## config.mk

```make
export PLATFORM = ihp-sg13g2
export DESIGN_NAME = wb_host_bridge
export DESIGN_NICKNAME = d
export VERILOG_FILES = /design/src/rtl/wb_host_bridge.sv
export SDC_FILE = /design/constraint.sdc
export NUM_CORES = 1
export LEC_CHECK = 0
export CORE_ASPECT_RATIO = 1.4
export CORE_MARGIN = 22
export CORE_UTILIZATION = 60
export CTS_CLUSTER_SIZE = 4
export DETAILED_ROUTE_END_ITERATION = 7
export DONT_BUFFER_PORTS = 1
export HOLD_SLACK_MARGIN = 0.08
export PLACE_DENSITY = 0.8
export SYNTH_ARGS = -nofsm -noshare
export SYNTH_HDL_FRONTEND = slang
export SYNTH_SLANG_ARGS = --single-unit
export TNS_END_PERCENT = 5
```

## constraint.sdc

```tcl
create_clock -name clk_i -period 3.8 [get_ports clk_i]
set_clock_uncertainty 0.15 [all_clocks]
set_input_delay 0.38 -clock clk_i [delete_from_list [all_inputs] [get_ports clk_i]]
set_output_delay 0.38 -clock clk_i [all_outputs]
set_load 0.005 [all_outputs]
```

## src/rtl/wb_host_bridge.sv

```systemverilog
// Single-outstanding Wishbone master: turns host request/response handshakes into
// classic-pipelined Wishbone cycles with retry, error and timeout handling.
module wb_host_bridge #(
    parameter int ADDR_WIDTH = 3,
    parameter int TIMEOUT    = 255,
    parameter int MAX_RETRY  = 3
) (
    input  logic                  clk_i,
    input  logic                  rst_n_i,
    input  logic                  host_req_i,
    input  logic                  host_we_i,
    input  logic [ADDR_WIDTH-1:0] host_adr_i,
    input  logic [3:0]            host_sel_i,
    input  logic [31:0]           host_dat_i,
    output logic                  host_ready_o,
    output logic                  host_ack_o,
    output logic                  host_err_o,
    output logic [1:0]            host_status_o,
    output logic [31:0]           host_dat_o,
    output logic                  wb_cyc_o,
    output logic                  wb_stb_o,
    output logic                  wb_we_o,
    output logic [ADDR_WIDTH-1:0] wb_adr_o,
    output logic [3:0]            wb_sel_o,
    output logic [31:0]           wb_dat_o,
    input  logic                  wb_ack_i,
    input  logic                  wb_err_i,
    input  logic                  wb_rty_i,
    input  logic                  wb_stall_i,
    input  logic [31:0]           wb_dat_i
);

    typedef enum logic [1:0] {
        S_IDLE,
        S_BUS,
        S_GAP,
        S_RESP
    } state_t;

    localparam logic [1:0] ST_OK   = 2'b00;
    localparam logic [1:0] ST_BERR = 2'b01;
    localparam logic [1:0] ST_TMO  = 2'b10;
    localparam logic [1:0] ST_RTY  = 2'b11;

    localparam logic [15:0]           TMO_LAST  = 16'(TIMEOUT);
    localparam logic [3:0]            RETRY_MAX = 4'(MAX_RETRY);
    localparam logic [ADDR_WIDTH-1:0] WORD_MASK = ~(ADDR_WIDTH'(3));

    state_t                r_state;
    logic                  r_ready;
    logic                  r_ack_p;
    logic                  r_err_p;
    logic [1:0]            r_status;
    logic [31:0]           r_rdat;
    logic                  r_cyc;
    logic                  r_stb;
    logic                  r_we;
    logic [ADDR_WIDTH-1:0] r_adr;
    logic [3:0]            r_sel;
    logic [31:0]           r_wdat;
    logic [3:0]            r_retry;
    logic [15:0]           r_tmo;

    always_ff @(posedge clk_i or negedge rst_n_i) begin
        if (!rst_n_i) begin
            r_state  <= S_IDLE;
            r_ready  <= 1'b1;
            r_ack_p  <= 1'b0;
            r_err_p  <= 1'b0;
            r_status <= ST_OK;
            r_rdat   <= '0;
            r_cyc    <= 1'b0;
            r_stb    <= 1'b0;
            r_we     <= 1'b0;
            r_adr    <= '0;
            r_sel    <= '0;
            r_wdat   <= '0;
            r_retry  <= '0;
            r_tmo    <= '0;
        end else begin
            case (r_state)
                S_IDLE: begin
                    if (host_req_i) begin
                        r_we    <= host_we_i;
                        r_adr   <= host_adr_i & WORD_MASK;
                        r_sel   <= host_sel_i;
                        r_wdat  <= host_dat_i;
                        r_retry <= '0;
                        r_tmo   <= 16'd1;
                        r_cyc   <= 1'b1;
                        r_stb   <= 1'b1;
                        r_ready <= 1'b0;
                        r_state <= S_BUS;
                    end
                end

                S_BUS: begin
                    // Terminations are honoured even while the strobe is still stalled;
                    // err outranks ack, ack outranks rty, any of them outranks timeout.
                    if (wb_err_i) begin
                        r_status <= ST_BERR;
                        r_err_p  <= 1'b1;
                        r_cyc    <= 1'b0;
                        r_stb    <= 1'b0;
                        r_state  <= S_RESP;
                    end else if (wb_ack_i) begin
                        if (!r_we) begin
                            r_rdat <= wb_dat_i;
                        end
                        r_status <= ST_OK;
                        r_ack_p  <= 1'b1;
                        r_cyc    <= 1'b0;
                        r_stb    <= 1'b0;
                        r_state  <= S_RESP;
                    end else if (wb_rty_i) begin
                        r_cyc <= 1'b0;
                        r_stb <= 1'b0;
                        if (r_retry < RETRY_MAX) begin
                            r_retry <= r_retry + 4'd1;
                            r_state <= S_GAP;
                        end else begin
                            r_status <= ST_RTY;
                            r_err_p  <= 1'b1;
                            r_state  <= S_RESP;
                        end
                    end else if (r_tmo == TMO_LAST) begin
                        r_status <= ST_TMO;
                        r_err_p  <= 1'b1;
                        r_cyc    <= 1'b0;
                        r_stb    <= 1'b0;
                        r_state  <= S_RESP;
                    end else begin
                        r_tmo <= r_tmo + 16'd1;
                        if (!wb_stall_i) begin
                            r_stb <= 1'b0;
                        end
                    end
                end

                S_GAP: begin
                    r_tmo   <= 16'd1;
                    r_cyc   <= 1'b1;
                    r_stb   <= 1'b1;
                    r_state <= S_BUS;
                end

                S_RESP: begin
                    r_ack_p <= 1'b0;
                    r_err_p <= 1'b0;
                    r_ready <= 1'b1;
                    r_state <= S_IDLE;
                end

                default: begin
                    r_state <= S_IDLE;
                    r_ready <= 1'b1;
                    r_cyc   <= 1'b0;
                    r_stb   <= 1'b0;
                    r_ack_p <= 1'b0;
                    r_err_p <= 1'b0;
                end
            endcase
        end
    end

    assign host_ready_o  = r_ready;
    assign host_ack_o    = r_ack_p;
    assign host_err_o    = r_err_p;
    assign host_status_o = r_status;
    assign host_dat_o    = r_rdat;
    assign wb_cyc_o      = r_cyc;
    assign wb_stb_o      = r_stb;
    assign wb_we_o       = r_we;
    assign wb_adr_o      = r_adr;
    assign wb_sel_o      = r_sel;
    assign wb_dat_o      = r_wdat;

endmodule

```

## ihp-sg13g2_excerpts/config.mk

```make
# Some lines of ihp-sg13g2/config.mk
# The design's config.mk overrides what is set with ?=.
export DONT_USE_CELLS += \
sg13g2_lgcp_1 \
sg13g2_sighold \
sg13g2_slgcp_1 \
sg13g2_dfrbp_2
export IO_PLACER_V ?= Metal2
export IO_PLACER_H ?= Metal3
export CORE_MARGIN ?= 17.5
export PLACE_DENSITY ?= 0.65
export MIN_ROUTING_LAYER    ?= Metal2
export MAX_ROUTING_LAYER    ?= Metal5
```

## ihp-sg13g2_excerpts/tech.lef

```lef
# Some lines of ihp-sg13g2/lef/sg13g2_tech.lef
LAYER Metal2
  TYPE ROUTING ;
  DIRECTION VERTICAL ;
  PITCH 0.48 ;
  WIDTH 0.20 ;
END Metal2
LAYER Metal3
  TYPE ROUTING ;
  DIRECTION HORIZONTAL ;
  PITCH 0.42 ;
  WIDTH 0.20 ;
END Metal3
LAYER Metal4
  TYPE ROUTING ;
  DIRECTION VERTICAL ;
  PITCH 0.48 ;
  WIDTH 0.20 ;
END Metal4
LAYER Metal5
  TYPE ROUTING ;
  DIRECTION HORIZONTAL ;
  PITCH 0.42 ;
  WIDTH 0.20 ;
END Metal5
# Some lines of ihp-sg13g2/lef/sg13g2_stdcell.lef
SITE CoreSite
  CLASS CORE ;
  SIZE 0.48 BY 3.78 ;
END CoreSite
```

## ihp-sg13g2_excerpts/setRC.tcl

```tcl
# Some lines of ihp-sg13g2/setRC.tcl
# kohm/um and pF/um, for estimates until the routed wires are extracted.
set_layer_rc -layer Metal2 -resistance 2.53519E-03 -capacitance 1.69121E-04
set_layer_rc -layer Metal3 -resistance 1.54329E-03 -capacitance 1.82832E-04
set_layer_rc -layer Metal4 -resistance 6.31424E-04 -capacitance 1.66454E-04
set_layer_rc -layer Metal5 -resistance 6.84051E-04 -capacitance 8.57431E-05
set_wire_rc -signal -resistance 2.07259E-03 -capacitance 1.73072E-04
set_wire_rc -clock -resistance 2.48603E-03 -capacitance 1.44812E-04
```

## ihp-sg13g2_excerpts/cells.lib

```liberty
/* Parts of the Liberty data used for synthesis and timing (excerpt, values as in the source). It
   holds, for a selection of cell families, the type with the most instances after synthesis of the
   first run. It also covers part of the worst setup path after synthesis of the first run. Some of
   that path's arcs have their delay table, with only the index points near the path's slews and
   loads. Where several tables fit an arc's edges, the slowest sets its delay; tables that set no
   delay on this path are left out. Other cells, attributes and tables are omitted. */
/* ihp-sg13g2/lib/sg13g2_stdcell_typ_1p20V_25C.lib */
library (sg13g2_stdcell_typ_1p20V_25C) {
  delay_model : table_lookup;
  capacitive_load_unit (1,pf);
  leakage_power_unit : "1pW";
  time_unit : "1ns";
  voltage_unit : "1V";
  input_threshold_pct_fall : 50;
  input_threshold_pct_rise : 50;
  nom_temperature : 25;
  nom_voltage : 1.2;
  output_threshold_pct_fall : 50;
  output_threshold_pct_rise : 50;
  slew_lower_threshold_pct_fall : 20;
  slew_lower_threshold_pct_rise : 20;
  slew_upper_threshold_pct_fall : 80;
  slew_upper_threshold_pct_rise : 80;
  operating_conditions (sg13g2_stdcell_typ_1p20V_25C) {
    process : 1;
    temperature : 25;
    voltage : 1.2;
  }
  lu_table_template (TIMING_DELAY_7x7ds1) {
    variable_1 : input_net_transition;
    variable_2 : total_output_net_capacitance;
  }
  cell (sg13g2_a22oi_1) {
    area : 10.8486;
    pin (Y) {
      direction : "output";
      function : "!((A1*A2)+(B1*B2))";
      timing () {
        related_pin : "A1";
        timing_sense : negative_unate;
        timing_type : combinational;
        when : "(A2 * B1)";
        cell_fall (TIMING_DELAY_7x7ds1) {
          index_1 ("0.0966, 0.174");
          index_2 ("0.001, 0.0234");
          values ( \
            "0.0760862, 0.181709", \
            "0.0964667, 0.219119" \
          );
        }
      }
    }
    pin (A1) {
      direction : "input";
      capacitance : 0.00310361;
      rise_capacitance : 0.00308057;
      fall_capacitance : 0.00312665;
    }
    pin (A2) {
      direction : "input";
      capacitance : 0.00309569;
      rise_capacitance : 0.00314706;
      fall_capacitance : 0.00304433;
    }
    pin (B1) {
      direction : "input";
      capacitance : 0.00303787;
      rise_capacitance : 0.00317505;
      fall_capacitance : 0.0029007;
    }
    pin (B2) {
      direction : "input";
      capacitance : 0.00301539;
      rise_capacitance : 0.00307879;
      fall_capacitance : 0.002952;
    }
  }
  cell (sg13g2_buf_4) {
    area : 14.5152;
    pin (X) {
      direction : "output";
      function : "A";
      timing () {
        related_pin : "A";
        timing_sense : positive_unate;
        timing_type : combinational;
        cell_fall (TIMING_DELAY_7x7ds1) {
          index_1 ("0.0186, 0.0966");
          index_2 ("0.001, 0.0936");
          values ( \
            "0.0624446, 0.126646", \
            "0.0998451, 0.165055" \
          );
        }
      }
    }
    pin (A) {
      direction : "input";
      capacitance : 0.00370215;
      rise_capacitance : 0.0038592;
      fall_capacitance : 0.00354511;
    }
  }
  cell (sg13g2_dfrbpq_1) {
    area : 48.9888;
    cell_leakage_power : 510.516;
    pin (Q) {
      direction : "output";
      function : "IQ";
    }
    pin (CLK) {
      direction : "input";
      capacitance : 0.00276968;
      rise_capacitance : 0.00296935;
      fall_capacitance : 0.00253673;
    }
    pin (D) {
      direction : "input";
      capacitance : 0.00141962;
      rise_capacitance : 0.00140953;
      fall_capacitance : 0.00142972;
    }
    pin (RESET_B) {
      direction : "input";
      capacitance : 0.00508666;
      rise_capacitance : 0.00509659;
      fall_capacitance : 0.00507838;
    }
    ff (IQ,IQN) {
      clear : "RESET_B'";
      clocked_on : "CLK";
      next_state : "D";
    }
  }
  cell (sg13g2_mux2_1) {
    area : 18.144;
    cell_leakage_power : 246.339;
    pin (X) {
      direction : "output";
      function : "(!S*A0)+(S*A1)";
    }
    pin (A0) {
      direction : "input";
      capacitance : 0.00278055;
      rise_capacitance : 0.00282301;
      fall_capacitance : 0.00273808;
    }
    pin (A1) {
      direction : "input";
      capacitance : 0.00288461;
      rise_capacitance : 0.0029269;
      fall_capacitance : 0.00284232;
    }
    pin (S) {
      direction : "input";
      capacitance : 0.00505031;
      rise_capacitance : 0.00509659;
      fall_capacitance : 0.00500403;
    }
  }
  cell (sg13g2_nor2_1) {
    area : 7.2576;
    cell_leakage_power : 82.9235;
    pin (Y) {
      direction : "output";
      function : "!(A+B)";
      timing () {
        related_pin : "B";
        timing_sense : negative_unate;
        timing_type : combinational;
        cell_fall (TIMING_DELAY_7x7ds1) {
          index_1 ("0.0186, 0.0966");
          index_2 ("0.001, 0.0234");
          values ( \
            "0.0219387, 0.0737406", \
            "0.0431965, 0.119781" \
          );
        }
      }
    }
    pin (A) {
      direction : "input";
      capacitance : 0.00304068;
      rise_capacitance : 0.00301218;
      fall_capacitance : 0.00306918;
    }
    pin (B) {
      direction : "input";
      capacitance : 0.00291906;
      rise_capacitance : 0.00299277;
      fall_capacitance : 0.00284534;
    }
  }
  cell (sg13g2_nor2_2) {
    area : 10.8864;
    pin (Y) {
      direction : "output";
      function : "!(A+B)";
      timing () {
        related_pin : "A";
        timing_sense : negative_unate;
        timing_type : combinational;
        cell_rise (TIMING_DELAY_7x7ds1) {
          index_1 ("0.0186, 0.0966");
          index_2 ("0.001, 0.0234");
          values ( \
            "0.0393946, 0.106203", \
            "0.0627281, 0.136898" \
          );
        }
      }
    }
    pin (A) {
      direction : "input";
      capacitance : 0.00580332;
      rise_capacitance : 0.0057576;
      fall_capacitance : 0.00584904;
    }
    pin (B) {
      direction : "input";
      capacitance : 0.00560432;
      rise_capacitance : 0.00575112;
      fall_capacitance : 0.00545751;
    }
  }
  cell (sg13g2_nor4_1) {
    area : 10.8864;
    pin (Y) {
      direction : "output";
      function : "!(A+B+C+D)";
      timing () {
        related_pin : "B";
        timing_sense : negative_unate;
        timing_type : combinational;
        cell_rise (TIMING_DELAY_7x7ds1) {
          index_1 ("0.0186, 0.0966");
          index_2 ("0.001, 0.0234, 0.039");
          values ( \
            "0.110973, 0.377816, 0.561058", \
            "0.136035, 0.404107, 0.587948" \
          );
        }
      }
    }
    pin (A) {
      direction : "input";
      capacitance : 0.00298675;
      rise_capacitance : 0.0029524;
      fall_capacitance : 0.00302109;
    }
    pin (B) {
      direction : "input";
      capacitance : 0.003003;
      rise_capacitance : 0.00299387;
      fall_capacitance : 0.00301212;
    }
    pin (C) {
      direction : "input";
      capacitance : 0.00297233;
      rise_capacitance : 0.00298617;
      fall_capacitance : 0.00295848;
    }
    pin (D) {
      direction : "input";
      capacitance : 0.00283259;
      rise_capacitance : 0.00292446;
      fall_capacitance : 0.00274073;
    }
  }
  cell (sg13g2_xnor2_1) {
    area : 14.5152;
    cell_leakage_power : 194.767;
    pin (Y) {
      direction : "output";
      function : "!(A^B)";
      timing () {
        related_pin : "B";
        timing_sense : positive_unate;
        timing_type : combinational;
        when : "A";
        cell_rise (TIMING_DELAY_7x7ds1) {
          index_1 ("0.0186, 0.0966, 0.174");
          index_2 ("0.001, 0.0234");
          values ( \
            "0.0680719, 0.134896", \
            "0.100331, 0.168662", \
            "0.121679, 0.190904" \
          );
        }
      }
    }
    pin (A) {
      direction : "input";
      capacitance : 0.00562179;
      rise_capacitance : 0.00565498;
      fall_capacitance : 0.0055886;
    }
    pin (B) {
      direction : "input";
      capacitance : 0.00508831;
      rise_capacitance : 0.00510961;
      fall_capacitance : 0.00506701;
    }
  }
}
```

Cells and area after synthesis of the first run, for the excerpt's cell types
- cells by type (library cell ; count ; total area (um2)):
    dfrbpq_1 ; 99 ; 4849.9
    mux2_1 ; 71 ; 1288.2
    nor2_1 ; 28 ; 203.2
    xnor2_1 ; 14 ; 203.2
    nor4_1 ; 12 ; 130.6
    a22oi_1 ; 2 ; 21.7
    buf_4 ; 1 ; 14.5
    nor2_2 ; 1 ; 10.9
    types not in the excerpt (24) ; 84 ; 827.4
    all cells ; 312 ; 7549.6

Slew, load and delay along the worst setup path after synthesis of the first run
OpenSTA, ideal clock, no wires.
- kind: input to register
- arrival at the input port: 0.3800 ns
- arcs (library cell ; timing arc ; transitions ; input slew (ns) ; load (pF) ; cell delay (ns) ; arrival at the output (ns)):
    nor2_2 ; A -> Y ; fall -> rise ; 0.0000 ; 0.0212 ; 0.0926 ; 0.4726
    a22oi_1 ; A1 -> Y ; rise -> fall ; 0.1028 ; 0.0026 ; 0.0852 ; 0.5578
    buf_2 ; A -> X ; fall -> fall ; 0.0562 ; 0.0186 ; 0.1025 ; 0.6603
    buf_4 ; A -> X ; fall -> fall ; 0.0422 ; 0.0301 ; 0.0940 ; 0.7543
    nor4_1 ; B -> Y ; fall -> rise ; 0.0382 ; 0.0051 ; 0.1663 ; 0.9206
    xnor2_1 ; B -> Y ; rise -> rise ; 0.1588 ; 0.0030 ; 0.1236 ; 1.0443
    nor2_1 ; B -> Y ; rise -> fall ; 0.0785 ; 0.0014 ; 0.0396 ; 1.0839
- arrival: 1.0839 ns
- required time: 3.5262 ns
- path slack: 2.4423 ns

==> results of run 1 <==
[worst min-delay path, stage by stage]
cell	delay, ns
nor3_1	0.03
o21ai_1	0.09
o21ai_1	0.04
[layout make-up]
cell class              count  area, um2
flip-flops and latches     99       4850
fillers                   427       2830
multi-input cells         183       2420
repair buffers            110       1520
clock buffers              17        392
clock inverters            13       70.8
inverters                  12       65.3
tie cells                   2       14.5
[per-stage QoR]
stage	power (mW)	instances
floorplan	2.56	313
global route	3.51	436
global placement	2.69	309
CTS	3.37	417
finish	3.37	436
detailed placement	2.71	309
[layout by cell type (no fill, tap or decap), types with 7 or more instances in the layout]
cell type / Yosys / layout
dfrbpq_1: 99 / 99
dlygate4sd3_1: 0 / 79
mux2_1: 71 / 71
buf_1: 6 / 31
nor2_1: 28 / 28
inv_1: 12 / 25
buf_8: 4 / 16
xnor2_1: 14 / 14
nor4_1: 12 / 12
nand2_1: 7 / 7
a21oi_1: 7 / 7
[state kept, by name, indices dropped and copies added (netlist names)]
signal / flops
host_status_o: 2
r_tmo: 16
host_ack_o: 1
wb_cyc_o: 1
host_err_o: 1
r_state: 2
wb_sel_o: 4
r_retry: 4
wb_we_o: 1
host_dat_o: 32
wb_dat_o: 32
wb_adr_o: 1
wb_stb_o: 1
host_ready_o: 1
[cell usage after synthesis, drive strengths merged]
| cell | count | share of area [%] |
|---|---|---|
| a21oi | 7 | 0.84 |
| xnor2 | 14 | 2.7 |
| o21ai | 6 | 0.72 |
| or3 | 2 | 0.34 |
| or4 | 2 | 0.41 |
| nor3 | 6 | 0.72 |
| or2 | 1 | 0.12 |
| buf | 17 | 2.7 |
| nor2 | 29 | 2.8 |
| nor4 | 14 | 2.3 |
| and3 | 1 | 0.17 |
| and2 | 2 | 0.24 |
| mux2 | 71 | 17 |
| a21o | 1 | 0.17 |
| xor2 | 1 | 0.19 |
| inv | 12 | 0.87 |
| nand2 | 7 | 0.67 |
| nand2b | 2 | 0.31 |
| dfrbpq | 99 | 64 |
| tielo | 1 | 0.096 |
| a22oi | 2 | 0.29 |
| nand3 | 6 | 0.72 |
| nand4 | 5 | 0.72 |
| nor2b | 4 | 0.53 |
[routing by layer]
layer,global-route usage [%],share of wire (%),vias up
Metal2,24.6,57,1373
Metal1,-,-,1406
Metal3,12.5,41,45
Metal4,0.154,2.2,0
Metal5,0,0,-
[worst min-delay path by stage]
stage	slack [ns]	to	from
CTS	0.09	r_tmo[0]$_DFFE_PN0P_	wb_rty_i
detailed placement	0.12	r_retry[2]$_DFFE_PN0P_	r_retry[2]$_DFFE_PN0P_
floorplan	0.11	r_retry[3]$_DFFE_PN0P_	r_retry[3]$_DFFE_PN0P_
global route	0.09	host_err_o$_DFFE_PN0P_	wb_ack_i
finish	0.10	host_status_o[0]$_DFFE_PN0P_	wb_ack_i
global placement	0.12	r_retry[3]$_DFFE_PN0P_	r_retry[3]$_DFFE_PN0P_
[power groups by stage]
stage	combinational, mW	sequential [mW]	clock (mW)
CTS	0.523	2.25	0.591
global route	0.585	2.29	0.634
detailed placement	0.452	2.26	0
global placement	0.434	2.26	0
finish	0.540	2.24	0.584
floorplan	0.416	2.14	0
[logic make-up after synthesis]
family	share of synthesized area, %
other cells	0.0961
mux	17.1
compound gates	2.02
simple gates	10.1
flops	64.2
buf+inv	3.60
xor+xnor	2.88
[what timing repair did]
action / CTS / global route
hold buffers: 78 / 1
setup buffers: 0 / 0
hold endpoints to repair: 135 / 1
==> run summary, run 1 <==
status - finished with violations
failing checks - fanout limit
H-tree depth - 4
Final min period - 1.77 ns
clock buffer count from CTS - 17
pre-CTS setup slack - 2.12 ns
endpoints failing hold - 0
Worst EP arrival - 1.83 ns
area of placed instances - 0.00744 mm2
WL Metal3 - 6680 um
Max Slew Vio Count - 0
Cell Int Power - 2.65 mW
setup_tns - 0 ns
Sequential Power Share - 66.6%
number of diodes - 0
max-fanout violation count - 1
Antenna Violating Nets Remaining - 0
P_sw - 0.713 mW
Max Clock Freq - 566 MHz
Gate power share - 16.0%
Metal2 WL - 9360 um
slowest cell on the critical path - dlygate4sd3_1
RR Endpoint - wb_stb_o$_DFFE_PN0P_
crit path cell chain - dlygate4sd3_1 > nor2_2 > a22oi_1 > buf_1 > nor4_1 > xnor2_1 > nor2_1
Post-DP HPWL - 10400 um
post-synthesis sequential area ratio - 64.2%
IO Pins - 158
DRC Markers - 0
reg2reg start - r_tmo[5]$_DFFE_PN0P_
DRT Pass-1 Iters - 4
Mapped Area - 0.00755 mm2
Nets - 504
Final Wtd Congestion - 0.594
clk slew on worst S/H paths - 0.04 ns
Hold Path Stages - 3
tap cell count - 0
worst skew pair latency - 0.33 ns
Metal4 routed WL - 356 um
Worst path depth - 7
first-pass GRT wire length - 23400 um
Syn Inst Count - 312
clock share of power - 17.3%
total wire length - 16400 um
Overflow after GRT - 0
Yosys cell types - 32
Worst Setup Start Kind - primary input
Largest stage delay, worst path - 0.41 ns
Total GRT Usage - 8.91%
RSZ-0062 raised after global routing - no
Worst Setup EP - r_tmo[3]$_DFFE_PN0P_
path depth of the worst reg2reg path - 6
Post-CTS Resized - 0
switch share - 21.2%
initial antenna violation count - 0
core box area - 0.0122 mm2
Root Buffer Master - buf_4
Synth warnings - 1
Wirelength per Cell - 37.6 um
vias in the first global route - 2875
# rows - 34
Starting Density - 62.1%
Max FO, Critical Path - 8
Critical Path RT - 3.86 ns
Max IR drop VDD - 3.35 mV
critical path type - in2reg
PortBufs - 0
Worst Hold Slack - 0.102 ns
die height - 177 um
synthesized area per cell - 24.2 um2
worst setup margin - 2.03 ns
CTS tree - done
P_leak - 261 nW
P per Cell Area - 361 mW/mm2
family with the most delay on the worst path - buffers and inverters
Buf/Inv on CP - 2
worst slew pin tran - 0.469 ns
die area - 0.0245 mm2
DRT iter0 DRCs - 115
largest net degree at the start of global routing - 53
die width - 139 um
CTS sink cnt - 99
vias - 2824
area delta synth->final - 23.6%
crit share post-route - 46.5%
Final Cell Area - 0.00933 mm2
Hold/Removal Path Class - in2reg
final core occ - 76.8%
share of layout cells above drive strength 1 - 5.28%
Final Setup Violations - 0
Slew HR - 81.3%
crit end category - flop
maxcap violations - 0
Setup crit start - wb_err_i
#FFs+latches synth - 99
clk buf depth - 2
via-per-instance ratio - 6.48
R2R Setup Slk - 2.10 ns
(Power assumes the default switching activity.)
==> inputs of run 2 (changes only) <==
--- a/config.mk
+++ b/config.mk
@@ -5,14 +5,15 @@
 export SDC_FILE = /design/constraint.sdc
 export NUM_CORES = 1
 export LEC_CHECK = 0
+export ABC_AREA = 1
 export CORE_ASPECT_RATIO = 1.4
 export CORE_MARGIN = 22
-export CORE_UTILIZATION = 60
+export CORE_UTILIZATION = 55
 export CTS_CLUSTER_SIZE = 4
 export DETAILED_ROUTE_END_ITERATION = 7
 export DONT_BUFFER_PORTS = 1
 export HOLD_SLACK_MARGIN = 0.08
-export PLACE_DENSITY = 0.8
+export PLACE_DENSITY = 0.78
 export SYNTH_ARGS = -nofsm -noshare
 export SYNTH_HDL_FRONTEND = slang
 export SYNTH_SLANG_ARGS = --single-unit
==> constraint.sdc (replaced) <==
create_clock -name clk_i -period 1.5 [get_ports clk_i]
set_clock_uncertainty 0.15 [all_clocks]
set_input_delay 0.15 -clock clk_i [delete_from_list [all_inputs] [get_ports clk_i]]
set_output_delay 0.15 -clock clk_i [all_outputs]
set_load 0.005 [all_outputs]
==> run 2 against run 1 <==
  * The flow finishes with violations (hold timing, fanout limit)
  * Global-route usage shrank 0.52 points
  * Flip-flop and latch count is the same
  * Non-clock buffer count shrank 10
  * Final cell count grew 3.7%
  * Combinational power grew to 2.6 times the previous value
  * Utilization shrank 7.0 points
  * Die area grew 4.8%
  * Synthesized area shrank 2.1%
  * Clock power grew to 2.5 times the previous value
  * Critical path depth is the same
  * Synthesized cell count grew 6.4%
  * Critical endpoint is now wb_we_o$_DFFE_PN0P_
==> run summary, run 2 <==
share of layout cells above drive strength 1 - 7.08% (+1.8 points)
Worst Hold Slack - -0.227 ns (-0.329 ns)
Critical Path RT - 1.57 ns (-2.29 ns)
Yosys cell types - 24 (-25%)
DRC Markers - 0 (unchanged)
via-per-instance ratio - 6.17 (-4.8%)
Post-synth top cells - dfrbpq_1, mux2_1, nor2_1
Hold/Removal Path Class - in2async
status - finished with violations
Multi-input gate area - 0.00230 mm2 (-5.2%)
tap cell count - 0 (unchanged)
Total GRT Usage - 8.38% (-0.52 points)
initial antenna violation count - 0 (unchanged)
Synth warnings - 1 (unchanged)
Synth top area share - 65.6% (+1.4 points)
# rows - 36 (+5.9%)
Worst EP arrival - 1.47 ns (-0.36 ns)
Max Slew Vio Count - 0 (unchanged)
number of diodes - 0 (unchanged)
max-fanout violation count - 1 (unchanged)
Antenna Violating Nets Remaining - 0 (unchanged)
H-tree depth - 4 (unchanged)
fraction of synthesized area in multiplexers - 16.9% (-0.12 points)
Slew HR - 91.2% (+9.9 points)
post-synthesis xor/xnor area fraction - 0.196% (-2.7 points)
die height - 181 um (+2.5%)
crit share post-route - 93.7%
slowest cell on the critical path - dlygate4sd3_1
Fill cells - 528 (+24%)
area of placed instances - 0.00747 mm2 (+0.29%)
post-synthesis sequential area ratio - 65.6% (+1.4 points)
endpoints failing hold - 99 (+99)
path depth of the worst reg2reg path - 7 (+1)
DRT iter0 DRCs - 167 (+45%)
final core occ - 69.7% (-7.0 points)
Max Clock Freq - 712 MHz
IO Pins - 158 (unchanged)
post-synth top area cell - dfrbpq_1
pre-CTS setup slack - 0.118 ns (-2.00 ns)
worst skew pair latency - 0.33 ns (about the same)
synthesized area per cell - 22.3 um2 (-8.0%)
die width - 142 um (+2.3%)
Largest stage delay, worst path - 0.39 ns (-0.02 ns)
Final min period - 1.40 ns
most frequent cells in the layout - dfrbpq_1, dlygate4sd3_1, mux2_1
Syn Inst Count - 332 (+6.4%)
core box area - 0.0133 mm2 (+9.1%)
clk buf depth - 2 (unchanged)
crit path cell chain - nor2_2 > nand2_1 > buf_2 > buf_1 > nor2_1 > a21oi_1 > dlygate4sd3_1
vias in the first global route - 2873 (-0.070%)
Overflow after GRT - 0 (unchanged)
area delta synth->final - 25.1%
failing checks - hold timing, fanout limit
Wirelength per Cell - 35.0 um (-7.0%)
Hold-fix buffers, CTS - 79 (+1.3%)
worst setup margin - 0.0951 ns (-1.94 ns)
worst slew pin tran - 0.222 ns (-0.248 ns)
non-filler cells, final - 452 (+3.7%)
count leader, synth - dfrbpq_1
Max FO, Critical Path - 7 (-1)
total wire length - 15800 um (-3.6%)
Post-synth top flop - dfrbpq_1
Final Wtd Congestion - 0.571 (-3.7%)
Reg area - 0.00485 mm2 (about the same)
RSZ-0062 raised after global routing - no
simple-gate share of the synthesized area - 11.1% (+1.0 points)
clock buffer count from CTS - 17 (unchanged)
post-synthesis compound-gate area fraction - 2.60% (+0.58 points)
Starting Density - 55.7% (-6.4 points)
vias - 2788 (-1.3%)
Root Buffer Master - buf_4
main combinational cell family by area after synthesis - multiplexers
critical path type - reg2reg
Placed Cells - 342 (+11%)
Nets - 520 (+3.2%)
Final Setup Violations - 0 (unchanged)
die area - 0.0257 mm2 (+4.8%)
Synth area leaders - dfrbpq_1, mux2_1, nor2_1, nand2_1, inv_1
largest net degree at the start of global routing - 100 (+89%)
Final Cell Area - 0.00924 mm2 (-0.89%)
setup_tns - 0 ns (unchanged)
Worst Setup Start Kind - flop
Max IR drop VDD - 6.01 mV (+79%)
Power, Total - 8.61 mW (+160%)
P_leak - 338 nW (+29%)
clk slew on worst S/H paths - 0.04 ns (about the same)
PortBufs - 0 (unchanged)
maxcap violations - 0 (unchanged)
Post-DP HPWL - 10800 um (+4.3%)
Mapped Area - 0.00739 mm2 (-2.1%)
#FFs+latches synth - 99 (unchanged)
CTS tree - done
leading cell type in the layout, fill and taps excluded - dfrbpq_1
crit end category - flop
DRT Pass-1 Iters - 4 (unchanged)
first-pass GRT wire length - 23000 um (-1.7%)
P per Cell Area - 931 mW/mm2 (+160%)
CTS sink cnt - 99 (unchanged)
run 2: cell count changes in the layout (fill, tap and decap cells not counted), sizes merged, moves of 5 or more:
cell	delta
xnor2	-13
inv	+18
nand2	+23
a21oi	+5
nor3	+6
buf	-10
nor2b	+7
nor2	+5
nor4	-14
run 2: per-layer routing:
metal	GRT usage [%]	routed length, um	up-vias
Metal1	-	-	1419
Metal2	23.0	9090	1323
Metal3	11.7	6430	44
Metal4	0.0893	282	2
Metal5	0	1	-
run 2: critical path: cells and delay by family, from the launching register on:
family                 cells  cell delay [ns]
AO/OA/AOI/OAI              1             0.04
buffers and inverters      3             0.64
flip-flops                 1             0.22
AND/OR/NAND/NOR            3             0.23
run 2: cell families after synthesis:
family	count (synthesis)
simple gates	100
flops	99
mux	69
buf+inv	41
compound gates	21
xor+xnor	1
other cells	1
run 2: power by group:
group / switching [mW] / internal, mW / total [mW]
Combinational: 0.548 / 0.862 / 1.41
Clock: 0.648 / 0.831 / 1.48
Sequential: 0.629 / 5.09 / 5.72
Total: 1.83 / 6.78 / 8.61
run 2: path summary, 6_finish.rpt:
path                                        endpoint  slack, ns              startpoint
setup / recovery                 wb_we_o$_DFFE_PN0P_        0.1  r_state[0]$_DFFE_PN0P_
hold / removal             host_dat_o[4]$_DFFE_PN0P_      -0.23                 rst_n_i
setup reg to reg                 wb_we_o$_DFFE_PN0P_        0.1  r_state[0]$_DFFE_PN0P_
hold reg to reg               r_retry[3]$_DFFE_PN0P_       0.13  r_retry[3]$_DFFE_PN0P_
max in group asynchronous    wb_dat_o[0]$_DFFE_PN0P_       1.38                 rst_n_i
min in group clk_i            r_retry[3]$_DFFE_PN0P_       0.13  r_retry[3]$_DFFE_PN0P_
run 2: layout make-up:
cell class | count | area share [%]
sequential | 99 | 52.5
multi-input combinational | 191 | 24.8
timing repair buffer | 100 | 15.7
clock buffer | 17 | 4.24
inverter | 30 | 1.79
clock inverter | 13 | 0.765
tie | 2 | 0.157
run 2: repair_timing:
action,CTS,global route
endpoints found under the hold margin,182,99
endpoints found under the setup margin,0,16
setup buffers,0,1
gates resized for setup,0,6
==> inputs of run 3 (changes only) <==
--- a/config.mk
+++ b/config.mk
@@ -12,6 +12,7 @@
 export CTS_CLUSTER_SIZE = 4
 export DETAILED_ROUTE_END_ITERATION = 7
 export DONT_BUFFER_PORTS = 1
+export GPL_TIMING_DRIVEN = 0
 export HOLD_SLACK_MARGIN = 0.08
 export PLACE_DENSITY = 0.78
 export SYNTH_ARGS = -nofsm -noshare
==> constraint.sdc (replaced) <==
create_clock -name clk_i -period 1.5 [get_ports clk_i]
set_clock_uncertainty 0.15 [all_clocks]
set_input_delay 0 -clock clk_i [delete_from_list [all_inputs] [get_ports clk_i]]
set_output_delay 0 -clock clk_i [all_outputs]
set_load 0.005 [all_outputs]
==> run 3 against run 2 <==
  * The flow still finishes with violations (hold timing, fanout limit)
  * Non-clock buffer count grew 73
  * Clock power about the same
  * Total power grew 3.5%
  * Maximum frequency is 2.5% lower
  * Register-to-register slack got worse by 0.04 ns
  * Worst setup slack worse by 0.037 ns
==> run summary, run 3 (synthesized netlist as in run 2, its figures left out) <==
DRC Markers - 0 (unchanged)
clock share of power - 16.9% (-0.3 points)
WL Metal3 - 7310 um (+14%)
switch share - 21.9% (+0.70 points)
Overflow after GRT - 0 (unchanged)
die height - 181 um (unchanged)
vias - 3189 (+14%)
crit end category - flop
Final Wtd Congestion - 0.575 (+0.72%)
maxcap violations - 0 (unchanged)
Max FO, Critical Path - 7 (unchanged)
status - finished with violations
leading cell type in the layout, fill and taps excluded - dlygate4sd3_1
Fill cells - 444 (-16%)
clock buffer count from CTS - 17 (unchanged)
share of layout cells above drive strength 1 - 7.62% (+0.54 points)
RSZ-0062 raised after global routing - yes
Metal4 routed WL - 642 um (+130%)
RR Endpoint - wb_dat_o[19]$_DFFE_PN0P_
initial antenna violation count - 0 (unchanged)
die area - 0.0257 mm2 (unchanged)
Largest stage delay, worst path - 0.39 ns (about the same)
Final min period - 1.44 ns (+0.0366 ns)
Buf/Inv on CP - 3 (unchanged)
number of diodes - 0 (unchanged)
area delta synth->final - 41.4%
Hold/Removal Path Class - in2async
Placed Cells - 342 (unchanged)
IO Pins - 158 (unchanged)
Wirelength per Cell - 35.8 um (+2.3%)
family with the most delay on the worst path - buffers and inverters
Power, Total - 8.91 mW (+3.5%)
Worst Hold Slack - -0.379 ns (-0.152 ns)
Metal2 WL - 10800 um (+19%)
DRT Pass-1 Iters - 4 (unchanged)
# rows - 36 (unchanged)
Antenna Violating Nets Remaining - 0 (unchanged)
tap cell count - 0 (unchanged)
Worst Setup Start Kind - flop
Starting Density - 55.7% (unchanged)
Final Setup Violations - 0 (unchanged)
total wire length - 18800 um (+19%)
Critical Path RT - 1.57 ns (about the same)
P per Cell Area - 853 mW/mm2 (-8.4%)
critical path type - reg2reg
endpoints failing hold - 99 (unchanged)
P_leak - 289 nW (-15%)
first-pass GRT wire length - 24500 um (+6.4%)
Sequential Power Share - 64.4% (-2.0 points)
Total GRT Usage - 8.88% (+0.50 points)
setup_tns - 0 ns (unchanged)
Max Slew Vio Count - 0 (unchanged)
R2R Setup Slk - 0.06 ns (-0.04 ns)
worst skew pair latency - 0.33 ns (about the same)
Nets - 593 (+14%)
core box area - 0.0133 mm2 (unchanged)
clk buf depth - 2 (unchanged)
largest net degree at the start of global routing - 100 (unchanged)
H-tree depth - 4 (unchanged)
reg2reg start - r_state[0]$_DFFE_PN0P_
Post-DP HPWL - 11100 um (+2.4%)
crit share post-route - 96.1% (+2.4 points)
failing checks - hold timing, fanout limit
P_sw - 1.95 mW (+6.9%)
Setup crit start - r_state[0]$_DFFE_PN0P_
non-filler cells, final - 525 (+16%)
Gate power share - 18.7% (+2.3 points)
CTS tree - done
crit path cell chain - nor2_2 > nand2_2 > buf_2 > buf_1 > mux2_1 > dlygate4sd3_1
Max Clock Freq - 694 MHz (-2.5%)
Cell Int Power - 6.96 mW (+2.6%)
clk slew on worst S/H paths - 0.04 ns (about the same)
highest routed layer - Metal4
vias in the first global route - 2952 (+2.7%)
slowest cell on the critical path - dlygate4sd3_1
worst slew pin tran - 0.265 ns (+0.0436 ns)
CTS sink cnt - 99 (unchanged)
via-per-instance ratio - 6.07 (-1.5%)
Max IR drop VDD - 9.88 mV (+64%)
most frequent cells in the layout - dlygate4sd3_1, dfrbpq_1, mux2_1
max-fanout violation count - 1 (unchanged)
Root Buffer Master - buf_4
pre-CTS setup slack - -0.144 ns (-0.262 ns)
DRT iter0 DRCs - 232 (+39%)
PortBufs - 0 (unchanged)
path depth of the worst reg2reg path - 6 (-1)
die width - 142 um (unchanged)
worst setup margin - 0.0585 ns (-0.0366 ns)
Worst EP arrival - 1.51 ns (+0.04 ns)
Slew HR - 89.4% (-1.7 points)
[run 3: cell types whose count changed in the layout (fill, tap and decap cells not counted), moves of 2 or more]
cell / change
buf_2: +4
dlygate4sd3_1: +70
nor2_2: +2
buf_1: -2
nor2_1: -2
[run 3: power groups by stage]
stage	Sequential, mW	Combinational [mW]	Clock (mW)
2_1_floorplan	5.44	0.968	0
3_3_place_gp	5.72	1.11	0
3_5_place_dp	5.74	1.18	0
4_1_cts	5.71	1.49	1.50
5_1_grt	5.84	1.82	1.62
6_report	5.74	1.67	1.50
[run 3: metrics by stage]
step / utilization, % / cell area, um2 / hold WS (ns)
after floorplan: - / 7400 / -0.0530
after global placement: 55.8 / 7400 / -0.0319
after detailed placement: 56.3 / 7460 / -0.0275
after CTS: 72.3 / 9590 / -0.343
after global routing: 78.8 / 10400 / -0.380
final: 78.8 / 10400 / -0.379
[run 3: worst reg2reg max path: cells and delay by family (launching register included)]
family	cells	stage delay, ns
AND/OR/NAND/NOR	2	0.11
buffers and inverters	3	0.64
flip-flops	1	0.24
multiplexers	1	0.19
[run 3: layer usage]
| metal | up-vias | GRT usage, % |
|---|---|---|
| Metal5 | - | 0 |
| Metal1 | 1563 | - |
| Metal3 | 74 | 12.2 |
| Metal2 | 1552 | 24.7 |
| Metal4 | 0 | 0 |
[run 3: worst max-delay path by stage]
stage	endpoint	slack (ns)	cells past startpoint
after detailed placement	r_tmo[10]$_DFFE_PN0P_	-0.14	10
after CTS	r_tmo[7]$_DFFE_PN0P_	0.01	12
after global placement	host_dat_o[6]$_DFFE_PN0P_	0.08	6
after floorplan	r_tmo[15]$_DFFE_PN0P_	0.29	8
after global routing	r_tmo[13]$_DFFE_PN0P_	-0.02	10
final	wb_dat_o[19]$_DFFE_PN0P_	0.06	6
[run 3: layout make-up]
class | instances | area [um2] | area share (%)
Inverter | 30 | 171 | 1.63
Clock inverter | 13 | 70.8 | 0.677
Timing Repair Buffer | 163 | 2570 | 24.6
Multi-Input combinational cell | 191 | 2300 | 22.0
Tie cell | 2 | 14.5 | 0.139
Buffer | 10 | 78.0 | 0.747
Clock buffer | 17 | 392 | 3.75
Sequential cell | 99 | 4850 | 46.4
[run 3: timing repair]
item | 4_1_cts | 5_1_grt
gates resized for setup | 8 | 7
endpoints found under the hold margin | 196 | 147
endpoints found under the setup margin | 37 | 40
pin swaps | 0 | 2
hold buffers | 101 | 48
gates cloned | 0 | 0
setup buffers | 0 | 5
